[src/rtl/clk_div_ctrl.sv]
// Programmable clock-enable divider with a request/acknowledge controller for ratio changes.
// Define CLKDIV_LOCK_EN to add a `lock` input that rejects ratio-change requests.
module clk_div_ctrl #(
    parameter int CNT_W       = 4,
    parameter int SEL_W       = 2,
    parameter int DEFAULT_SEL = 0
) (
    input  logic             clk,
    input  logic             rst_n,
`ifdef CLKDIV_LOCK_EN
    input  logic             lock,
`endif
    input  logic             req_valid,
    input  logic [SEL_W-1:0] req_sel,
    output logic             req_ready,
    output logic             ack,
    output logic             err,
    output logic [SEL_W-1:0] cur_sel,
    output logic             div_out,
    output logic             div_tick
);

    localparam logic [SEL_W-1:0] DEF_SEL   = SEL_W'(DEFAULT_SEL);
    localparam logic [SEL_W:0]   SEL_LIMIT = (SEL_W+1)'(CNT_W);

    typedef enum logic [1:0] {IDLE, WAIT, DONE} state_t;

    state_t           state;
    logic [CNT_W-1:0] cnt;
    logic [CNT_W-1:0] cnt_inc;
    logic [SEL_W-1:0] pend_sel;
    logic [SEL_W-1:0] sel_eff;
    logic             switch_now;
    logic             div_next;
    logic             sel_bad;
    logic             locked;

`ifdef CLKDIV_LOCK_EN
    assign locked = lock;
`else
    assign locked = 1'b0;
`endif

    assign req_ready  = (state == IDLE);
    assign cnt_inc    = cnt + CNT_W'(1);
    assign sel_bad    = ({1'b0, req_sel} >= SEL_LIMIT);

    // The switch lands on the wrap edge, so the new ratio starts from a zero counter.
    assign switch_now = (state == WAIT) && (cnt == '1);
    assign sel_eff    = switch_now ? pend_sel : cur_sel;
    assign div_next   = cnt_inc[sel_eff];

    always_ff @(posedge clk or negedge rst_n) begin
        if (!rst_n) begin
            state    <= IDLE;
            cnt      <= '0;
            cur_sel  <= DEF_SEL;
            pend_sel <= DEF_SEL;
            ack      <= 1'b0;
            err      <= 1'b0;
            div_out  <= 1'b0;
            div_tick <= 1'b0;
        end else begin
            cnt      <= cnt_inc;
            div_out  <= div_next;
            div_tick <= div_next & ~div_out;
            ack      <= 1'b0;
            err      <= 1'b0;
            case (state)
                IDLE: begin
                    if (req_valid) begin
                        if (locked || sel_bad) begin
                            err <= 1'b1;
                        end else if (req_sel == cur_sel) begin
                            ack   <= 1'b1;
                            state <= DONE;
                        end else begin
                            pend_sel <= req_sel;
                            state    <= WAIT;
                        end
                    end
                end
                WAIT: begin
                    if (switch_now) begin
                        cur_sel <= pend_sel;
                        ack     <= 1'b1;
                        state   <= DONE;
                    end
                end
                DONE: begin
                    state <= IDLE;
                end
                default: begin
                    state <= IDLE;
                end
            endcase
        end
    end

endmodule

[config.mk]
export PLATFORM = asap7
export DESIGN_NAME = clk_div_ctrl
export DESIGN_NICKNAME = d
export VERILOG_FILES = /design/src/rtl/clk_div_ctrl.sv
export SDC_FILE = /design/constraint.sdc
export NUM_CORES = 1
export LEC_CHECK = 0
export ABC_AREA = 1
export BUFFER_PORTS_ARGS = -buffer_cell BUFx4_ASAP7_75t_R
export CAP_MARGIN = 40
export CORE_UTILIZATION = 49
export CORNER = BC
export DETAILED_ROUTE_END_ITERATION = 10
export HOLD_SLACK_MARGIN = 3.0
export PLACE_DENSITY_LB_ADDON = 0.3
export SLEW_MARGIN = 20
export SYNTH_ARGS = -nofsm -noshare
export SYNTH_HDL_FRONTEND = slang
export SYNTH_SLANG_ARGS = --single-unit
[constraint.sdc]
# times in ps, capacitances in fF
create_clock -name clk -period 160 [get_ports clk]
set_input_delay 8 -clock clk [delete_from_list [all_inputs] [get_ports clk]]
set_output_delay 8 -clock clk [all_outputs]
set_load 10 [all_outputs]
# Word-level counts from Yosys, hierarchy flattened
# Cells that the tools add are included.
# word_totals
wordCells	32
register_bits	13
# op_classes
n_addsub	1
n_eq_ne	5
order_cmp	1
n_bitwise	3
muxes	11
n_reduce_logical	4
# op_table
cell	count
2-bit two-way mux	4
4-bit by 1-bit adder with 4-bit output (second input constant)	1
4-bit equality test (second input constant)	1
1-bit two-way mux	4
2-bit != test (second input constant)	2
2-bit case mux with 2 select lines	1
2-bit by 3-bit < comparator with 1-bit output (second input constant)	1
3-bit AND reduction	1
1-bit binary-select mux with 2-bit select	1
2-bit by 1-bit equality test with 1-bit output (second input constant)	1
2-bit equality test	1
2-bit zero test	1
1-bit inverter	2
1-bit case mux with 2 select lines	1
2-bit AND reduction	1
1-bit AND	1
1-bit logical AND	1

# Logic depth before layout (Yosys ltp)
# Gate-level depths: netlist of the first run.
# depth
depth_word	6
mapped_depth	8
ltp_nobuf	8

# Worst setup path after synthesis of the first run
# Ideal clock, no wire load.
# synth_path
path_type	register to register
from	register cnt[0]
to	register div_tick
slack_ps	-14.2
stages_incl_launch_ff	9
n_path_buf	0
setup_time_ps	15.7
required_ps	144.3
arrival_ps	158.5
path_cell_list	DFFASRHQNx1 -> NOR2x2 -> NAND2x2 -> NOR2x2 -> NAND2x1 -> OAI21x1 -> INVx4 -> OAI21x1 -> AOI21x1
# synth_via
elab_chain_len	6
# synth_lines
element	line	source
start: declaration	29	logic [CNT_W-1:0] cnt;
start signal: assignment	64	cnt <= cnt_inc;
branches (longest 3 deep; another with 4-bit by 1-bit adder with 4-bit output)	--	
1-bit binary-select mux with 2-bit select (*)	51	assign div_next = cnt_inc[sel_eff];
1-bit two-way mux (implied by the code) (*)	51	
1-bit AND (*)	66	div_tick <= div_next & ~div_out;
end signal: assignment	66	
end: declaration	20	output logic div_tick
# Every way passes the cells marked *. The select of a mux whose other input is x is not followed.
# A chain may end at the register's enable or synchronous reset.

# Worst setup path in the final report of the first run
# layout_path
from	register cnt[2]
to	register div_out
# layout_via
elab_chain_len	5
# layout_lines
element	line	source
branches (longest 3 deep; another with 4-bit by 1-bit adder with 4-bit output)	--	
1-bit binary-select mux with 2-bit select (*)	51	
1-bit two-way mux (implied by the code) (*)	51	
net div_next	34	logic div_next;
end signal: assignment	65	div_out <= div_next;
end: declaration	19	output logic div_out,
# Mark *: on every way through the listed nets, which the timed path passes. The select of a mux whose other input is x is not followed.

==> flow_metrics.env, run 1 <==
export IMPL_viasPerCell=4.89
export IMPL_fmax_mhz=6170
export IMPL_clkSlewWorstSetupHoldPaths_ps=17
export IMPL_nets=117
export IMPL_slew_violations=0
export IMPL_fin_crit_sh=1.01
export IMPL_finalHoldViolations=0
export IMPL_outcome="finished with violations"
export IMPL_cp_slowest_stage_delay_ps=47
export IMPL_place_port_buffers=10
export IMPL_final_setup_viol_count=2
export IMPL_power_leakage_nw=8.07
export IMPL_reg2reg_from="cnt[2]"
export IMPL_die_w_um=6.53
export IMPL_core_area_sq_um=19.4
export IMPL_r2r_slack_ps=-2
export IMPL_wl_per_cell_um=1.18
export IMPL_slew_headroom=0.874
export IMPL_initial_core_util=0.520
export IMPL_rsz0062_at_grt="true"
export IMPL_antennaDiodeCount=0
export IMPL_syn_inst=69
export IMPL_synth_area_per_cell_sq_um=0.146
export IMPL_synthArstFlopShare=1.00
export IMPL_drv_cap=0
export IMPL_dieHeight_um=6.53
export IMPL_critPathCaptureType="flip-flop"
export IMPL_ir_drop_mv=11.5
export IMPL_synth_seq_area_share=0.489
export IMPL_vias=699
export IMPL_hold_ws_ps=5.81
export IMPL_synth_area_sq_um=10.1
export IMPL_drt_iter0_drc=4
export IMPL_crit_required_ps=177
export IMPL_violations="setup timing"
export IMPL_gp_congestion=0.481
export IMPL_routed_wirelength_um=169
export IMPL_final_seq_area_sq_um=4.93
export IMPL_swShare=0.455
export IMPL_reg2reg_depth=8
export IMPL_cts_root_buf="BUFx2"
export IMPL_cts_num_sinks=13
export IMPL_drt_pass1_iter_count=3
export IMPL_combPwrFrac=0.555
export IMPL_worst_path_max_delay_cell="DFFASRHQNx1"
export IMPL_powerDensity_mw_per_mm2=39000
export IMPL_htreeDepth=1
export IMPL_path_cells="NOR2x1 -> NAND2x2 -> NOR2x2 -> NAND2x1 -> OAI21x1 -> INVx4 -> OAI21x1 -> NAND2x1"
export IMPL_ctsLongestPathBuffers=2
export IMPL_critPathBufInv=1
export IMPL_clkPwrFrac=0.128
export IMPL_clock_latency_ps=30
export IMPL_p_total_mw=0.561
export IMPL_crit_type="flip-flop to flip-flop"
export IMPL_seqPwrFrac=0.317
export IMPL_dieArea_sq_um=42.7
export IMPL_grt_max_degree=14
export IMPL_fin_skew_ps=1.96
export IMPL_synth_top_flop_cell="DFFASRHQNx1"
export IMPL_grt_total_usage=0.0556
export IMPL_ys_seq_elements=13
export IMPL_post_route_min_period_ps=162
export IMPL_overflow=0
export IMPL_dp_cells=129
export IMPL_critPathLaunchType="flip-flop"
export IMPL_r2r_end="div_out"
export IMPL_area_delta_synth_final_pct=42.7
export IMPL_p_int_mw=0.306
export IMPL_layout_cells_non_filler=143
export IMPL_yosys_warnings=1
export IMPL_p_sw_mw=0.255
export IMPL_io_pins=12
export IMPL_drive_above_1_share=0.432
export IMPL_grt_pass1_wl_um=285
export IMPL_grt_pass1_vias=684
export IMPL_route_detailed_drc=0
export IMPL_rows=16
export IMPL_arrival_ps=179
export IMPL_fin_ws_ps=-2.20
export IMPL_cp_max_fo=3
export IMPL_dp_slack_ps=-3.57
export IMPL_fillCellCount=96
export IMPL_tightestPinTransition_ps=40.4
export IMPL_synth_distinct_cells=16
export IMPL_cts_tree="built"
export IMPL_hold_path_class="input port to asynchronous set/reset pin"
export IMPL_path_delay_family="simple AND/OR/NAND/NOR gates"
export IMPL_dpl_hpwl_um=127
export IMPL_ant_nets=0
export IMPL_cts_buffers=3
export IMPL_multiInputGateArea_sq_um=4.45
export IMPL_setup_tns_final_ps=-3.75
-- worst reg2reg max path: cells and delay by family, from the launching register on --
kind	cells	stage delay, ps
and+or+nand+nor	5	66
DFF	1	47
AOI/OAI and AO/OA	2	27
buffers and inverters	1	8
-- per-stage QoR --
stage / cell area, sq um / util
2_1_floorplan: 10.6 / -
3_3_place_gp: 13.1 / 0.676
3_5_place_dp: 13.1 / 0.676
4_1_cts: 14.2 / 0.732
5_1_grt: 14.4 / 0.742
6_report: 14.4 / 0.742
-- Yosys cell counts (2+ instances only) --
cell,number,area (sq um)
NAND2x1,10,0.875
XOR2x2,5,0.802
AOI21x1,5,0.583
AO21x1,4,0.350
OAI21x1,5,0.583
NAND2x2,2,0.292
OA21x2,2,0.204
INVx1,13,0.569
DFFASRHQNx1,13,4.93
AND2x2,3,0.262
NOR2x2,2,0.292
-- routing by layer --
layer	track usage	wire [um]	vias up	part of all wire
M7	0	0	-	0
M6	0	0	0	0
M5	0.0287	8	0	0.047
M4	0.0240	15	11	0.089
M3	0.117	91	38	0.54
M2	0.102	53	375	0.31
M1	-	-	275	-
-- sequential cells by signal, summed over array words and instances (netlist names) --
| signal | count |
|---|---|
| state | 2 |
| ack | 1 |
| pend_sel | 2 |
| cnt | 4 |
| div_tick | 1 |
| cur_sel | 2 |
| div_out | 1 |
-- cell families (layout without fill, tap and decap cells) --
family | Yosys count | after routing | synth area share
AOI/OAI and AO/OA | 16 | 16 | 0.171
xor gates and xnor gates | 5 | 5 | 0.0796
buffers and inverters | 15 | 45 | 0.0724
DFF | 13 | 13 | 0.489
other | 2 | 14 | 0.00868
and+or+nand+nor | 18 | 18 | 0.179
-- cells in the final DEF (no fill, tap or decap), drive strengths merged, types with 3 or more instances in the layout --
cell       synthesis  layout
TIEHI              1      13
INV               14      14
BUF                1      31
XOR2               5       5
AO21               4       4
OAI21              5       5
AND2               3       3
NAND2             12      12
AOI21              5       5
NOR2               3       3
DFFASRHQN         13      13
-- power groups by stage --
| stage | Sequential, mW | Combinational [mW] | Clock (mW) |
|---|---|---|---|
| 2_1_floorplan | 0.176 | 0.240 | 0 |
| 3_3_place_gp | 0.179 | 0.300 | 0 |
| 3_5_place_dp | 0.179 | 0.303 | 0 |
| 4_1_cts | 0.176 | 0.311 | 0.0728 |
| 5_1_grt | 0.180 | 0.322 | 0.0767 |
| 6_report | 0.178 | 0.311 | 0.0719 |
-- cell type report --
cell class / instances / share of cell area
timing repair buffer: 27 / 0.174
tap: 32 / 0.0649
clock buffer: 4 / 0.0203
inverter: 14 / 0.0456
multi-input combinational: 39 / 0.309
tie: 14 / 0.0426
sequential: 13 / 0.343
-- how the worst max path moves through the flow --
| stage | end | slack, ps | depth (start not counted) | from |
|---|---|---|---|---|
| 5_1_grt | div_out | -6 | 8 | cnt[2] |
| 2_1_floorplan | div_tick | -12 | 8 | cnt[0] |
| 6_report | div_out | -2 | 8 | cnt[2] |
| 3_5_place_dp | div_tick | -4 | 8 | cnt[2] |
| 4_1_cts | div_out | -2 | 8 | cnt[0] |
| 3_3_place_gp | div_tick | -0.6 | 8 | cnt[2] |
-- repair_timing --
action / in CTS / in global routing
pin swaps: 6 / 6
hold endpoints to repair: 15 / 0
hold buffers: 4 / 0
gates resized for setup: 0 / 2
setup endpoints to repair: 2 / 2
cloned: 0 / 0
setup buffers: 5 / 1
No activity file was read; power rests on OpenSTA's default activity.
==> run 2: changes to the inputs <==
--- a/config.mk
+++ b/config.mk
@@ -12,6 +12,7 @@
 export CORNER = BC
 export DETAILED_ROUTE_END_ITERATION = 10
 export HOLD_SLACK_MARGIN = 3.0
+export MAX_ROUTING_LAYER = M5
 export PLACE_DENSITY_LB_ADDON = 0.3
 export SLEW_MARGIN = 20
 export SYNTH_ARGS = -nofsm -noshare
==> run 2 against run 1 <==
  * The run still ends with setup timing unresolved
  * Register-to-register slack about the same
  * Non-clock buffer count decreased by 4
  * Clock power increased by 1%
  * Combinational power about the same
  * Cell area decreased by 2.8%
  * Maximum frequency increased by 0.17%
  * Die area unchanged
  * Worst hold slack got worse by 0.29 ps
  * Worst setup slack improved by 0.28 ps
  * Utilization decreased by 2.1 points
  * Critical endpoint unchanged
  * Largest cell class unchanged
  * Largest power group unchanged
==> flow_metrics.env, run 2 (synthesized netlist as in run 1, its figures left out) <==
export IMPL_core_area_sq_um=19.4
export IMPL_io_pins=12
export IMPL_dp_slack_ps=-1.73
export IMPL_largest_register_ffs=4
export IMPL_overflow=0
export IMPL_post_route_min_period_ps=162
export IMPL_m2_length_um=55
export IMPL_route_detailed_drc=0
export IMPL_power_leakage_nw=7.47
export IMPL_fin_ws_ps=-1.92
export IMPL_reg2reg_depth=7
export IMPL_setup_tns_final_ps=-2.65
export IMPL_dieHeight_um=6.53
export IMPL_wl_per_cell_um=1.13
export IMPL_dieArea_sq_um=42.7
export IMPL_dp_cells=129
export IMPL_rsz0062_at_grt="true"
export IMPL_nets=113
export IMPL_finalHoldViolations=0
export IMPL_cp_max_fo=4
export IMPL_drive_above_1_share=0.402
export IMPL_final_cell_mix="INVx1 (13), DFFASRHQNx1 (13), TIEHIx1 (13)"
export IMPL_dpl_hpwl_um=120
export IMPL_grt_pass1_wl_um=291
export IMPL_crit_required_ps=177
export IMPL_slew_violations=0
export IMPL_htreeDepth=1
export IMPL_tightestPinTransition_ps=40.4
export IMPL_clkSlewWorstSetupHoldPaths_ps=18
export IMPL_violations="setup timing"
export IMPL_hold_ws_ps=5.53
export IMPL_rows=16
export IMPL_grt_total_usage=0.0716
export IMPL_outcome="finished with violations"
export IMPL_antennaDiodeCount=0
export IMPL_routed_wirelength_um=157
export IMPL_critPathCaptureType="flip-flop"
export IMPL_gp_congestion=0.517
export IMPL_drt_iter0_drc=2
export IMPL_die_w_um=6.53
export IMPL_viasPerCell=4.93
export IMPL_crit_path_start="cnt[2]"
export IMPL_ir_drop_mv=10.1
export IMPL_layout_cells_non_filler=139
export IMPL_powerDensity_mw_per_mm2=40300
export IMPL_r2r_slack_ps=-2
export IMPL_cts_root_buf="BUFx2"
export IMPL_r2r_end="div_out"
export IMPL_grt_max_degree=14
export IMPL_vias=685
export IMPL_critPathCapture="div_out"
export IMPL_wl_m3_um=83
export IMPL_drt_pass1_iter_count=2
export IMPL_ant_nets=0
export IMPL_reg2reg_from="cnt[2]"
export IMPL_hold_path_class="input port to asynchronous set/reset pin"
export IMPL_clock_latency_ps=31
export IMPL_cts_tree="built"
export IMPL_top_register="cnt"
export IMPL_drv_cap=0
export IMPL_initial_core_util=0.520
export IMPL_crit_type="flip-flop to flip-flop"
export IMPL_cts_buffers=3
export IMPL_dr_wl_m4_um=12
export IMPL_critPathLaunchType="flip-flop"
export IMPL_final_setup_viol_count=2
export IMPL_fin_crit_sh=1.01
export IMPL_arrival_ps=179
export IMPL_area_delta_synth_final_pct=38.6
export IMPL_grt_pass1_vias=706
export IMPL_fin_skew_ps=2.17
export IMPL_slew_headroom=0.874
export IMPL_place_port_buffers=10
export IMPL_fmax_mhz=6180
export IMPL_cts_num_sinks=13
export IMPL_ctsLongestPathBuffers=2
==> run 2: cell type report <==
cell class | count | area (sq um)
fillers | 103 | 5.39
repair buffers | 23 | 2.16
multi-input cells | 39 | 4.39
tie cells | 14 | 0.612
well taps | 32 | 0.933
flip-flops and latches | 13 | 4.93
clock buffers | 4 | 0.292
inverters | 14 | 0.656
==> run 2: power breakdown <==
part           internal (mW)  switching, mW
Sequential             0.150         0.0264
Clock                 0.0332         0.0394
Combinational          0.122          0.191
==> run 2: critical path, stage by stage, from the launching register on <==
cell	delay (ps)
DFFASRHQNx1	47
NOR2x1	16
NAND2x2	15
NOR2x2	13
OAI21x1	17
BUFx3	17
OAI21x1	11
NAND2x1	11
==> run 2: stage by stage <==
step | total power [mW] | utilization | area [sq um]
floorplan | 0.416 | - | 10.6
global placement | 0.479 | 0.676 | 13.1
detailed placement | 0.483 | 0.676 | 13.1
CTS | 0.562 | 0.721 | 14.0
global route | 0.579 | 0.721 | 14.0
finish | 0.563 | 0.721 | 14.0
==> run 2: worst min-delay path by stage <==
stage | endpoint | slack [ps] | cells after the start
floorplan | ack | -9 | 0
global placement | pend_sel[0] | 18 | 1
detailed placement | pend_sel[0] | 18 | 1
CTS | pend_sel[0] | 6 | 3
global route | cur_sel[0] | 7 | 3
finish | cnt[2] | 6 | 3
==> run 2: metal layers <==
metal  part of all wire  GRT usage  vias up
M1                    -          -      267
M7                    0          -        -
M2                 0.35     0.0983      381
M3                 0.53      0.121       27
M5                0.032     0.0246        0
M4                0.076     0.0230       10
M6                    0          -        0
==> run 2: what timing repair did <==
action                                  CTS  global route
endpoints found under the setup margin    2             2
gates resized for setup                   1             0
endpoints found under the hold margin    15             0
pin swaps                                 6             4
hold buffers                              4             0
setup buffers                             2             0
